<file path="src/rtl/reg_scoreboard_ctl.sv">
// Issue/stall controller between decode and AG: tracks in-flight GPR writes per register,
// holds decode on RAW hazards or counter saturation, and handles flush and a stall watchdog.
module reg_scoreboard_ctl #(
    parameter int NREGS         = 8,
    parameter int CNT_W         = 3,
    parameter int STALL_TIMEOUT = 15
) (
    input  logic             clk,
    input  logic             rst_n,
    input  logic             de_v,
    input  logic [7:0]       de_modrm,
    input  logic             de_ro_needed,
    input  logic             de_rm_needed,
    input  logic             de_we,
    input  logic             de_rmsel,
    input  logic             ag_ready,
    input  logic             wb_v,
    input  logic [2:0]       wb_reg,
    input  logic             flush,
    output logic             de_issue,
    output logic             de_stall,
    output logic [NREGS-1:0] busy,
    output logic             err
);

    localparam int              SC_W    = $clog2(STALL_TIMEOUT + 1);
    localparam logic [CNT_W-1:0] CNT_MAX = {CNT_W{1'b1}};
    localparam logic [SC_W-1:0]  SC_MAX  = SC_W'(STALL_TIMEOUT);
    localparam logic [SC_W-1:0]  SC_LAST = SC_W'(STALL_TIMEOUT - 1);

    typedef enum logic [1:0] {
        IDLE_ST  = 2'd0,
        RUN_ST   = 2'd1,
        STALL_ST = 2'd2,
        FLUSH_ST = 2'd3
    } state_t;

    state_t           state_r;
    state_t           state_s;
    logic [CNT_W-1:0] cnt_r [NREGS];
    logic [CNT_W-1:0] cnt_s [NREGS];
    logic [NREGS-1:0] busy_r;
    logic [NREGS-1:0] busy_s;
    logic [NREGS-1:0] inc_vec_s;
    logic [NREGS-1:0] dec_vec_s;
    logic [SC_W-1:0]  stall_cnt_r;
    logic [SC_W-1:0]  stall_cnt_s;
    logic             err_r;
    logic             err_s;

    logic [1:0] mod_s;
    logic [2:0] ro_s;
    logic [2:0] rm_s;
    logic [2:0] dest_s;
    logic       dest_valid_s;
    logic       hazard_s;
    logic       sat_s;
    logic       blocked_s;
    logic       run_ok_s;
    logic       issue_s;
    logic       underflow_s;
    logic       timeout_s;

    // Operand decode and the issue decision; hazards look only at registered counters.
    always_comb begin
        mod_s        = de_modrm[7:6];
        ro_s         = de_modrm[5:3];
        rm_s         = de_modrm[2:0];
        dest_valid_s = de_we & (~de_rmsel | (mod_s == 2'b11));
        if (de_rmsel) begin
            dest_s = rm_s;
        end else begin
            dest_s = ro_s;
        end
        hazard_s  = (de_ro_needed & busy_r[ro_s]) |
                    (de_rm_needed & (mod_s == 2'b11) & busy_r[rm_s]);
        sat_s     = dest_valid_s & (cnt_r[dest_s] == CNT_MAX);
        blocked_s = hazard_s | sat_s;
        run_ok_s  = (state_r == RUN_ST) | (state_r == STALL_ST);
        issue_s   = de_v & ag_ready & ~blocked_s & ~flush & run_ok_s;
    end

    assign de_issue = issue_s;
    assign de_stall = de_v & ~issue_s;
    assign busy     = busy_r;
    assign err      = err_r;

    // Next-state logic; flush wins over every other transition.
    always_comb begin
        state_s = state_r;
        if (flush) begin
            state_s = FLUSH_ST;
        end else begin
            case (state_r)
                IDLE_ST:  state_s = RUN_ST;
                RUN_ST:   state_s = (de_v & blocked_s) ? STALL_ST : RUN_ST;
                STALL_ST: state_s = (~blocked_s | ~de_v) ? RUN_ST : STALL_ST;
                FLUSH_ST: state_s = RUN_ST;
                default:  state_s = IDLE_ST;
            endcase
        end
    end

    // Per-register increment/decrement requests for this cycle.
    always_comb begin
        inc_vec_s = {NREGS{1'b0}};
        dec_vec_s = {NREGS{1'b0}};
        for (int r = 0; r < NREGS; r++) begin
            inc_vec_s[r] = issue_s & dest_valid_s & (dest_s == 3'(r));
            dec_vec_s[r] = wb_v & (wb_reg == 3'(r));
        end
    end

    // Counter update; a writeback against an empty counter leaves it at zero.
    always_comb begin
        busy_s = {NREGS{1'b0}};
        for (int r = 0; r < NREGS; r++) begin
            if (flush) begin
                cnt_s[r] = {CNT_W{1'b0}};
            end else if (inc_vec_s[r] & ~dec_vec_s[r]) begin
                cnt_s[r] = cnt_r[r] + CNT_W'(1);
            end else if (dec_vec_s[r] & ~inc_vec_s[r] & (cnt_r[r] != {CNT_W{1'b0}})) begin
                cnt_s[r] = cnt_r[r] - CNT_W'(1);
            end else begin
                cnt_s[r] = cnt_r[r];
            end
            busy_s[r] = (cnt_s[r] != {CNT_W{1'b0}});
        end
    end

    // Watchdog counts cycles spent in STALL; err is sticky until rst_n.
    always_comb begin
        stall_cnt_s = {SC_W{1'b0}};
        timeout_s   = 1'b0;
        underflow_s = wb_v & ~flush & (cnt_r[wb_reg] == {CNT_W{1'b0}});
        if (flush) begin
            stall_cnt_s = {SC_W{1'b0}};
        end else if (state_r == STALL_ST) begin
            if (stall_cnt_r != SC_MAX) begin
                stall_cnt_s = stall_cnt_r + SC_W'(1);
            end else begin
                stall_cnt_s = SC_MAX;
            end
            timeout_s = (stall_cnt_r == SC_LAST);
        end else begin
            stall_cnt_s = {SC_W{1'b0}};
        end
        err_s = err_r | underflow_s | timeout_s;
    end

    // State, counters, watchdog and error registers.
    always_ff @(posedge clk or negedge rst_n) begin
        if (!rst_n) begin
            state_r     <= IDLE_ST;
            busy_r      <= {NREGS{1'b0}};
            stall_cnt_r <= {SC_W{1'b0}};
            err_r       <= 1'b0;
            for (int r = 0; r < NREGS; r++) begin
                cnt_r[r] <= {CNT_W{1'b0}};
            end
        end else begin
            state_r     <= state_s;
            busy_r      <= busy_s;
            stall_cnt_r <= stall_cnt_s;
            err_r       <= err_s;
            for (int r = 0; r < NREGS; r++) begin
                cnt_r[r] <= cnt_s[r];
            end
        end
    end

endmodule

</file>
<file path="config.mk">
export PLATFORM = ihp-sg13g2
export DESIGN_NAME = reg_scoreboard_ctl
export DESIGN_NICKNAME = d
export VERILOG_FILES = /design/src/rtl/reg_scoreboard_ctl.sv
export SDC_FILE = /design/constraint.sdc
export NUM_CORES = 1
export LEC_CHECK = 0
export BUFFER_PORTS_ARGS = -buffer_cell sg13g2_buf_4
export CORE_AREA = 18 18 96 157
export DETAILED_ROUTE_END_ITERATION = 10
export DIE_AREA = 0 0 114 175
export PLACE_DENSITY = 0.7
export RECOVER_POWER = 100
export SETUP_SLACK_MARGIN = 0.4
export SLEW_MARGIN = 30
export SYNTH_ARGS = -nofsm -noshare
export SYNTH_HDL_FRONTEND = slang
export SYNTH_SLANG_ARGS = --single-unit
</file>
<file path="constraint.sdc">
create_clock -name clk -period 2.2 [get_ports clk]
set_input_delay 0.44 -clock clk [delete_from_list [all_inputs] [get_ports clk]]
set_output_delay 0.44 -clock clk [all_outputs]
set_load 0.05 [all_outputs]
</file>
## Word level (Yosys, flattened, before mapping)

Cells that the tools add are included.

| storage, ports and cells | value |
|---|---|
| flip-flop bits (word level) | 39 |
| input port bits | 21 |
| output and inout bits | 11 |
| logic and storage cells | 203 |

| operators by class | value |
|---|---|
| add/sub/neg operators | 17 |
| $lt $le $gt $ge | 4 |
| eq/ne operators | 21 |
| multiplexer cells | 44 |
| bitwise logic cells | 84 |
| reduce and logical (&&, ||, !) cells | 21 |

Operators with widths:

| operator | count |
|---|---|
| 2-to-1 mux 3 bit | 29 |
| bitwise AND 1 bit | 54 |
| nonzero test 3 bit | 16 |
| equality test 3 bit (second input constant) | 9 |
| adder 3 x 1 -> 3 bit (second input constant) | 8 |
| subtractor 3 x 1 -> 3 bit (second input constant) | 8 |
| NOT 1 bit | 21 |
| binary-select mux 3 bit (select 3 bit) | 2 |
| equality test 3 x 2 -> 1 bit (second input constant) | 4 |
| 2-to-1 mux 4 bit | 3 |
| zero test 3 bit | 3 |
| greater-or-equal comparator 4 bit (second input constant) | 2 |
| < comparator 3 x 4 -> 1 bit (second input constant) | 2 |
| NOT 3 -> 4 bit | 2 |
| bitwise OR 1 bit | 7 |
| binary-select mux 1 bit (select 3 bit) | 2 |
| equality test 2 bit (second input constant) | 3 |
| equality test 3 x 1 -> 1 bit (second input constant) | 2 |
| 2-to-1 mux 2 bit | 3 |
| one-hot mux 2 bit (3 select lines) | 1 |
| adder 4 x 1 -> 4 bit (second input constant) | 1 |
| equality test 4 bit (second input constant) | 1 |
| 2-to-1 mux 1 bit | 4 |
| inequality test 4 bit (second input constant) | 1 |
| other kinds (3) | 3 |

## Logic depth before layout (Yosys ltp)

Gate-level depths: netlist (run 1).

| depth | value |
|---|---|
| word-level depth | 21 |
| mapped depth | 8 |
| gate-level depth less buffers | 7 |

## Least setup slack after synthesis (run 1)

No wires, ideal clock.

| timing path | value |
|---|---|
| kind | input port to output port |
| start point | in de_rmsel |
| end point | out de_stall |
| arrival time | 1,825 ps |
| data required time | 1,760 ps |
| slack | -65 ps |
| stages on the path | 8 |
| path buffers | 1 |
| cells stage by stage | mux2_2 -> buf_8 -> mux2_1 -> mux4_1 -> nor2_1 -> or2_1 -> nor2_1 -> nor2b_1 |

| on the way | value |
|---|---|
| cells in the longest elaborated chain, start to end | 14 |
| elaborated cells between the ends (all ways) | 17 |
| those cells by class | eq/ne (1); mux (4); bitwise (12) |

RTL lines:

| element | line | text |
|---|---|---|
| from (decl) | 15 | `input logic de_rmsel,` |
| 2-to-1 mux 3 bit | 70 | `if (de_rmsel) begin` |
| NOT 3 -> 4 bit (implied by the code) | 77 | `sat_s = dest_valid_s & (cnt_r[dest_s] == CNT_MAX);` |
| binary-select mux 3 bit (select 3 bit) | 77 |  |
| 2-to-1 mux 3 bit (implied by the code) (2 in series) | 77 |  |
| equality test 3 bit | 77 |  |
| bitwise AND 1 bit * | 77 |  |
| bitwise OR 1 bit * | 78 | `blocked_s = hazard_s \| sat_s;` |
| NOT 1 bit * | 80 | `issue_s = de_v & ag_ready & ~blocked_s & ~flush & run_ok_s;` |
| bitwise AND 1 bit * (3 in series) | 80 |  |
| via de_issue | 20 | `output logic de_issue,` |
| NOT 1 bit * | 84 | `assign de_stall = de_v & ~issue_s;` |
| bitwise AND 1 bit * | 84 |  |
| to (decl) | 21 | `output logic de_stall,` |

The timed path passes the listed nets; every way through them passes the cells marked *. The select of a mux whose other input is x is not followed.

## Worst setup path in the final report (run 1)

| timing path | value |
|---|---|
| start point | in de_rmsel |
| end point | out de_issue |

| on the way | value |
|---|---|
| cells in the longest elaborated chain, start to end | 12 |
| elaborated cells between the ends (all ways) | 15 |
| those cells by class | eq/ne (1); mux (4); bitwise (10) |

RTL lines:

| element | line |
|---|---|
| 2-to-1 mux 3 bit | 70 |
| NOT 3 -> 4 bit (implied by the code) | 77 |
| binary-select mux 3 bit (select 3 bit) | 77 |
| 2-to-1 mux 3 bit (implied by the code) (2 in series) | 77 |
| equality test 3 bit | 77 |
| bitwise AND 1 bit * | 77 |
| bitwise OR 1 bit * | 78 |
| NOT 1 bit * | 80 |
| bitwise AND 1 bit * (3 in series) | 80 |
| to (decl) | 20 |

Mark *: on every way between the ends. The rest lies on a longest branch, timed or not. The select of a mux whose other input is x is not followed.

==> summary.txt, run 1 <==
Min path
  – Hold path start: err$_DFF_PN0_
  – WHS Endpoint: err$_DFF_PN0_
  – Hold path cells: 1
  – Hold Path Class: reg2reg

Detailed routing
  – Via count: 2833
  – Post-DRT Antenna Nets: 0
  – Metal2 wire length: 5.76 mm
  – Uppermost layer routed: Metal4
  – Vias/cell: 6.81
  – Initial DRT Pass Iterations: 4
  – Detail Route Metal3 WL: 3.96 mm
  – DRT iter0 DRCs: 165
  – Drt total wl: 10.6 mm
  – # DRC: 0
  – Metal4 WL: 861 µm
  – Wire per inst: 25.5 µm

Pwr
  – Cell leakage power: 0.316 µW
  – Worst vdd ir: 1.96 mV
  – Power per cell area: 239 nW/µm²

Placement
  – Number of buffers added on ports: 31
  – Final HPWL DP: 8.52 mm
  – Final Wtd Congestion: 0.498

CTS
  – CTS root buf: buf_4
  – Htree depth: 3
  – Clk slew on worst S/H paths: 40 ps
  – TritonCTS Sinks: 39
  – CTS tree: built
  – Post-CTS Hold Buffers: 0
  – TritonCTS buffer count: 9
  – Longest Clk Path Bufs: 2
  – Clock Latency Late Sink: 230 ps

Worst setup path
  – Worst Path Required: 1760 ps
  – Worst Path Arrival: 1590 ps
  – R2R depth: 7
  – Critical path cell sequence: buf_16, mux2_1, mux2_1, mux4_1, nor2_1, or2_1, nor2_2, buf_1
  – Type of origin of the critical path: input port
  – Critical Path Fanout Max: 7
  – CP peak stage delay: 270 ps
  – FF-to-FF End: cnt_r[16]$_DFF_PN0_
  – Worst Setup End Kind: output pin
  – Stages on worst setup path: 8
  – Top delay family on crit path: multiplexers
  – Kind of critical path: in2out
  – Most common cell on crit path: mux2_1
  – CP bufs+invs: 2
  – R2r setup slk: 430 ps
  – Worst R2R Start: state_r[1]$_DFF_PN0_
  – Slowest CP cell: mux2_1

Timing
  – Hold_ws: 308 ps
  – Final hold violations: 0
  – Clk_skew: 6.91 ps
  – Max-fanout violation count: 0
  – Max-slew violation count: 0
  – Max Fclk: 492 MHz
  – Min Tclk post-route: 2030 ps
  – Least-Margin Pin Slew: 488 ps
  – Final Cycle Share: 0.923
  – Endpoints failing setup: 0
  – Slew Limit Headroom: 0.805
  – Final TNS setup: 0 ps
  – RSZ-0062 raised after global routing: yes

Logic synthesis
  – Mapped cell area: 5240 µm²
  – Register area share after synthesis: 0.364
  – Top cell type's share of synthesized area: 0.364
  – Synth top area cells: dfrbpq_1 36%, a21oi_1 5.5%, mux2_1 5.2%
  – YS warnings: 1
  – Unique masters post-synth: 36
  – Avg Inst Size Synth: 14.6 µm²
  – Seq cells post-synth: 39
  – Synthesized net count: 380
  – Cells after Synth: 359
  – Area leader, netlist: dfrbpq_1

Global routing
  – Initial antenna violation count: 0
  – Largest net degree at the start of global routing: 9
  – Number of global-route vias before repair: 2654
  – First-pass GRT wire length: 16.7 mm
  – GRT Resource Usage Total: 0.0752
  – Gr ovfl total: 0

Job
  – Max-cap viol count: 0

Finish
  – FILL cells: 621
  – Share of layout cells above drive strength 1: 0.0962
  – Fin nets: 438
  – Area Growth Syn to Fin: 11.4%
  – Ant diodes: 0

Floorplan
  – Tapcells: 0
  – Die area: 20000 µm²
  – Die width: 114 µm
  – Die Ht: 175 µm
  – Core ar.: 10600 µm²
  – Core Rows: 36
  – Initial Utilization: 0.495
  – I/O pin count: 32

Run status
  – Status: complete, no violations
-- cell families after synthesis --
logic type      Yosys count  synth area share
xor+xnor                  9            0.0249
simple gates            176             0.334
buf+inv                  40            0.0543
mux                      19            0.0741
compound gates           76             0.148
flops                    39             0.364
-- cell type report --
cell class,instances,area [µm²],share of cell area
clock buffer,9,131,0.0224
inverter,23,125,0.0214
clock inverter,1,5.44,0.000932
multi-input combinational,280,3010,0.516
timing repair buffer,64,653,0.112
sequential,39,1910,0.327
-- flip-flops by register name, indices dropped and copies added, names as in the netlist --
signal,cells
cnt_r,24
err,1
busy,8
state_r,2
stall_cnt_r,4
-- stage by stage --
| step | instance area [µm²] | setup WS [ps] | power, µW | utilization | instances |
|---|---|---|---|---|---|
| 6_report | 5840 | 169 | 1400 | 0.552 | 416 |
| 5_1_grt | 5840 | 113 | 1450 | 0.552 | 416 |
| 4_1_cts | 5970 | 247 | 1410 | 0.564 | 414 |
| 3_5_place_dp | 5720 | 208 | 1100 | 0.540 | 397 |
| 3_3_place_gp | 5720 | 208 | 1090 | 0.540 | 397 |
| 2_1_floorplan | 5250 | 227 | 1040 | - | 359 |
-- how the worst max path moves through the flow --
| stage | to | slack [ps] | from |
|---|---|---|---|
| finish | de_issue | 170 | de_rmsel |
| global route | de_stall | 110 | de_rmsel |
| CTS | de_stall | 250 | de_rmsel |
| detailed placement | de_issue | 210 | de_rmsel |
| global placement | de_stall | 210 | de_rmsel |
| floorplan | de_stall | 230 | de_rmsel |
-- timing repair --
action                     CTS  global route
pin swaps                    3             2
setup buffers                7             2
gates resized for setup      7             1
setup endpoints to repair    2             2
-- metal layers --
layer | vias up | global-route usage
Metal4 | 0 | 0.0110
Metal5 | - | 0
Metal2 | 1291 | 0.207
Metal1 | 1432 | -
Metal3 | 110 | 0.0946
-- synth_stat cells --
library cell,instances
xnor2_1,6
or2_1,7
buf_2,1
nor2b_2,1
nand2_1,24
or4_1,6
nand2_2,1
nor4_2,4
nand3b_1,14
buf_8,2
and3_1,4
a221oi_1,7
a22oi_1,2
xor2_1,3
mux2_1,15
and4_1,4
nand4_1,1
and2_1,4
inv_1,22
nand3_1,18
nor2_2,3
dfrbpq_1,39
mux4_1,2
or3_1,2
nor2_1,24
a21oi_1,32
buf_1,14
a21o_1,13
nor4_1,7
nand2b_1,8
nor3_2,5
nor3_1,30
inv_2,1
mux2_2,2
o21ai_1,22
nor2b_1,9
-- power breakdown --
| part | switching [µW] | total, µW | internal, µW |
|---|---|---|---|
| clock | 158 | 310 | 151 |
| combinational | 75.2 | 134 | 58.4 |
| sequential | 1.53 | 955 | 953 |
-- cells in the final DEF (no fill, tap or decap), drive strengths merged, types with 7 or more instances in the layout --
cell type  count
inv           24
o21ai         22
a21o          13
mux2          17
nand3         18
nand3b        14
nor3          35
nor2b         10
a21oi         32
nor2          27
nor4          11
dfrbpq        39
buf           72
or2            7
nand2         25
a221oi         7
nand2b         8
No activity file was read; power rests on OpenSTA's default activity.
==> inputs of run 2 (changes only) <==
- ABC_CLOCK_PERIOD_IN_PS: default -> 2200
- CORE_AREA: 18 18 96 157 -> 18 18 87 141
- DIE_AREA: 0 0 114 175 -> 0 0 105 159
- PLACE_DENSITY: 0.7 -> 0.87
==> summary.txt, run 2 (synthesized netlist as in run 1, its figures left out) <==
Run status
  – Status: complete, no violations

Finish
  – Most flops, register: cnt_r
  – Most frequent cells in the layout: 50 x buf_1, 39 x dfrbpq_1, 33 x nor3_1
  – Largest register FFs: 24
  – Share of layout cells above drive strength 1: 0.0879
  – FILL cells: 388
  – Final non-filler cell total: 421
  – Finished Core Util: 0.703
  – Area Growth Syn to Fin: 11.4%
  – Fin nets: 443
  – Most common cell after layout, fill and taps aside: buf_1
  – Ant diodes: 0

Placement
  – Number of buffers added on ports: 31
  – Inst Count DP: 399
  – Final HPWL DP: 8.15 mm
  – Final Wtd Congestion: 0.465

Timing
  – Final TNS setup: 0 ps
  – Slew Limit Headroom: 0.797
  – Final Cycle Share: 0.913
  – Max-fanout violation count: 0
  – RSZ-0062 raised after global routing: yes
  – Endpoints failing setup: 0
  – Max-slew violation count: 0
  – Max Fclk: 498 MHz
  – Final hold violations: 0
  – Clk_skew: 9.42 ps
  – Hold_ws: 312 ps
  – Min Tclk post-route: 2010 ps
  – Least-Margin Pin Slew: 508 ps

Floorplan
  – Initial Utilization: 0.631
  – I/O pin count: 32
  – Core ar.: 8300 µm²
  – Core Rows: 32
  – Die area: 16700 µm²
  – Tapcells: 0
  – Die Ht: 159 µm
  – Die width: 105 µm

Global routing
  – GRT Resource Usage Total: 0.0885
  – Number of global-route vias before repair: 2611
  – First-pass GRT wire length: 16.7 mm
  – Initial antenna violation count: 0
  – Largest net degree at the start of global routing: 9
  – Gr ovfl total: 0

CTS
  – Clk slew on worst S/H paths: 40 ps
  – Longest Clk Path Bufs: 2
  – Clock Latency Late Sink: 220 ps
  – CTS tree: built
  – Htree depth: 3
  – TritonCTS buffer count: 9
  – CTS root buf: buf_4
  – TritonCTS Sinks: 39

Detailed routing
  – DRT iter0 DRCs: 268
  – Post-DRT Antenna Nets: 0
  – Vias/cell: 6.94
  – Wire per inst: 24.6 µm
  – Via count: 2920
  – Drt total wl: 10.4 mm
  – Initial DRT Pass Iterations: 4
  – # DRC: 0

Worst setup path
  – Slowest CP cell: mux2_1
  – Most common cell on crit path: mux2_1
  – Critical path cell sequence: buf_1, mux2_1, mux2_1, mux4_1, nor2_1, or2_1, nor2_2, nor2b_2, buf_8
  – R2R depth: 6
  – Kind of critical path: in2out
  – CP peak stage delay: 240 ps
  – Worst Path Required: 1760 ps
  – Worst Path Arrival: 1570 ps
  – Worst Setup End Kind: output pin
  – Critical Path Fanout Max: 7
  – Type of origin of the critical path: input port

Pwr
  – Power per cell area: 239 nW/µm²
  – Cell leakage power: 0.187 µW
  – Worst vdd ir: 4.45 mV

Min path
  – Hold path cells: 1
  – Hold Path Class: reg2reg

Job
  – Max-cap viol count: 0
## run 2: stage by stage
stage / cell area, µm² / setup WS (ps) / power, µW
after floorplan: 5250 / 227 / 1040
after global placement: 5730 / 272 / 1090
after detailed placement: 5730 / 219 / 1090
after CTS: 5990 / 273 / 1400
after global routing: 5840 / 131 / 1440
final: 5840 / 191 / 1390
## run 2: timing repair
item / in CTS / in global routing
pin swaps: 3 / 2
setup buffers: 8 / 4
gates resized for setup: 6 / 1
endpoints found under the setup margin: 2 / 2
hold buffers: 0 / 0
## run 2: power breakdown
part	switching (µW)	internal, µW
logic	75.0	57.6
registers	1.58	953
clock network	154	151
total	231	1160
## run 2: worst paths after layout
path / startpoint / endpoint / slack (ps)
min in group asynchronous: rst_n / cnt_r[11]$_DFF_PN0_ / 520
worst max-delay path: de_rmsel / de_stall / 190
worst max register to register: state_r[1]$_DFF_PN0_ / cnt_r[13]$_DFF_PN0_ / 430
worst min-delay path: err$_DFF_PN0_ / err$_DFF_PN0_ / 310
worst min register to register: err$_DFF_PN0_ / err$_DFF_PN0_ / 310
max in group asynchronous: rst_n / state_r[0]$_DFF_PN0_ / 1210
## run 2: area by class of cell
type | count | area (µm²) | share of cell area
timing repair buffer | 69 | 675 | 0.116
multi-input combinational | 280 | 2990 | 0.512
inverter | 23 | 125 | 0.0214
clock inverter | 1 | 5.44 | 0.000933
sequential | 39 | 1910 | 0.327
clock buffer | 9 | 131 | 0.0224
## run 2: critical path: cells and delay by family
family | cells | cell delay [ps]
muxes | 3 | 660
and+or+nand+nor | 4 | 310
buffers and inverters | 2 | 170
## run 2: metal layers
| metal | track usage | vias up | wire [µm] |
|---|---|---|---|
| Metal5 | 0 | - | 0 |
| Metal4 | 0.00197 | 0 | 638 |
| Metal3 | 0.116 | 126 | 4100 |
| Metal2 | 0.251 | 1350 | 5630 |
| Metal1 | - | 1444 | - |
==> inputs of run 3 (changes only) <==
- CELL_PAD_IN_SITES_DETAIL_PLACEMENT: default -> 0
- CELL_PAD_IN_SITES_GLOBAL_PLACEMENT: default -> 1
- CORE_AREA: 18 18 87 141 -> 18 18 96 157
- DIE_AREA: 0 0 105 159 -> 0 0 114 175
- PLACE_DENSITY: 0.87 -> default
- PLACE_DENSITY_LB_ADDON: default -> 0.1
- RECOVER_POWER: 100 -> default
==> summary.txt, run 3 (synthesized netlist as in run 1, its figures left out) <==
Worst setup path
  – Most common cell on crit path: buf_1
  – Worst Path Arrival: 2080 ps
  – Worst Path Required: 2310 ps
  – R2R depth: 17
  – Slowest CP cell: mux4_1
  – Type of origin of the critical path: input port
  – Worst Setup End Kind: flip-flop
  – CP peak stage delay: 280 ps
  – Critical Path Fanout Max: 5
  – Kind of critical path: in2reg
  – Critical path cell sequence: buf_16, buf_1, o21ai_1, mux4_1, nor2_1, or2_1, buf_2, buf_2, buf_1, buf_1, buf_1, buf_1, buf_1, buf_1, buf_1, buf_1, and3_1, or2_1

Floorplan
  – Tapcells: 0
  – I/O pin count: 32
  – Die width: 114 µm
  – Core ar.: 10600 µm²
  – Die Ht: 175 µm
  – Die area: 20000 µm²
  – Initial Utilization: 0.495
  – Core Rows: 36

Global routing
  – GRT Max-Usage Layer: Metal2
  – Gr ovfl total: 0
  – First-pass GRT wire length: 17.9 mm
  – Metal2 Track Usage GR: 0.247
  – Metal4 Resource Use GR: 0
  – GRT Resource Usage Total: 0.0821
  – Metal3 Usage GRT: 0.0959
  – Number of global-route vias before repair: 2649
  – Initial antenna violation count: 0
  – Largest net degree at the start of global routing: 9

Detailed routing
  – Initial DRT Pass Iterations: 4
  – Vias/cell: 6.78
  – Post-DRT Antenna Nets: 0
  – Wire per inst: 26.4 µm
  – # DRC: 0
  – Via count: 2873
  – DRT iter0 DRCs: 225
  – Drt total wl: 11.2 mm

Timing
  – RSZ-0062 raised after global routing: yes
  – Final WS setup: 232 ps
  – Max-fanout violation count: 0
  – Least-Margin Pin Slew: 330 ps
  – Clk_skew: 3.23 ps
  – Endpoints failing setup: 0
  – Final hold violations: 0
  – Slew Limit Headroom: 0.868
  – Max Fclk: 508 MHz
  – Final TNS setup: 0 ps
  – Min Tclk post-route: 1970 ps
  – Max-slew violation count: 0
  – Final Cycle Share: 0.895

CTS
  – TritonCTS buffer count: 9
  – Htree depth: 3
  – Longest Clk Path Bufs: 2
  – TritonCTS Sinks: 39
  – Clock Latency Late Sink: 220 ps
  – Post-CTS Hold Buffers: 0
  – CTS root buf: buf_4
  – Clk slew on worst S/H paths: 40 ps
  – CTS tree: built

Run status
  – Status: complete, no violations

Placement
  – Final HPWL DP: 8.94 mm
  – Final Wtd Congestion: 0.465
  – Post-DP Area: 5740 µm²
  – Inst Count DP: 400
  – Post-place setup slack: 246 ps
  – Number of buffers added on ports: 31

Finish
  – Fin nets: 446
  – FILL cells: 628
  – Fin area: 6050 µm²
  – Most frequent cells in the layout: 38 x dfrbpq_1, 38 x buf_1, 35 x buf_4
  – Area Growth Syn to Fin: 15.4%
  – Final non-filler cell total: 424
  – Share of layout cells above drive strength 1: 0.149
  – Largest register FFs: 24
  – Most flops, register: cnt_r
  – Ant diodes: 0

Pwr
  – Total Power: 1400 µW
  – Cell leakage power: 0.306 µW
  – Power per cell area: 232 nW/µm²
  – Worst vdd ir: 1.96 mV

Min path
  – Hold Path Class: reg2reg
  – Hold path cells: 1

Job
  – Max-cap viol count: 0
-- run 3: cell count changes in the layout (fill, tap and decap cells not counted), sizes merged --
cell  delta
buf      +3
-- run 3: worst paths after layout --
kind / from / endpoint / slack [ps]
setup reg to reg: cnt_r[21]$_DFF_PN0_ / state_r[1]$_DFF_PN0_ / 290
max in group asynchronous: rst_n / cnt_r[22]$_DFF_PN0_ / 1220
hold reg to reg: err$_DFF_PN0_ / err$_DFF_PN0_ / 320
min in group asynchronous: rst_n / cnt_r[0]$_DFF_PN0_ / 420
hold / removal: err$_DFF_PN0_ / err$_DFF_PN0_ / 320
setup / recovery: de_rmsel / state_r[1]$_DFF_PN0_ / 230
-- run 3: routing by layer --
layer / part of all wire / wire, µm
Metal2: 0.62 / 7000
Metal3: 0.32 / 3620
Metal4: 0.049 / 548
Metal5: 0.0029 / 32
-- run 3: where the power goes --
group | total (µW) | internal, µW | switching, µW
registers | 955 | 954 | 1.54
clock network | 304 | 151 | 153
logic | 145 | 66.1 | 79.2
total | 1400 | 1170 | 234
-- run 3: repair_timing --
action,4_1_cts,5_1_grt
pin swaps,2,4
endpoints found under the setup margin,2,4
gates cloned,0,0
resized for setup,5,4
setup buffers,14,0
-- run 3: critical path: cells and delay by family --
kind                   cells  cell delay, ps
buffers and inverters     12             810
AND/OR/NAND/NOR            4             340
multiplexers               1             280
AO/OA/AOI/OAI              1             200
-- run 3: final cells by class --
type,instances,area (µm²),area share
clock inverters,1,5.44,0.000900
repair buffers,72,820,0.136
multi-input cells,280,3050,0.505
inverters,23,127,0.0210
clock buffers,9,131,0.0216
flip-flops and latches,39,1910,0.316
-- run 3: stage by stage --
stage | hold WS [ps] | utilization
final | 317 | 0.572
after CTS | 319 | 0.570
after global placement | 303 | 0.542
after global routing | 328 | 0.572
after floorplan | 288 | -
after detailed placement | 305 | 0.542
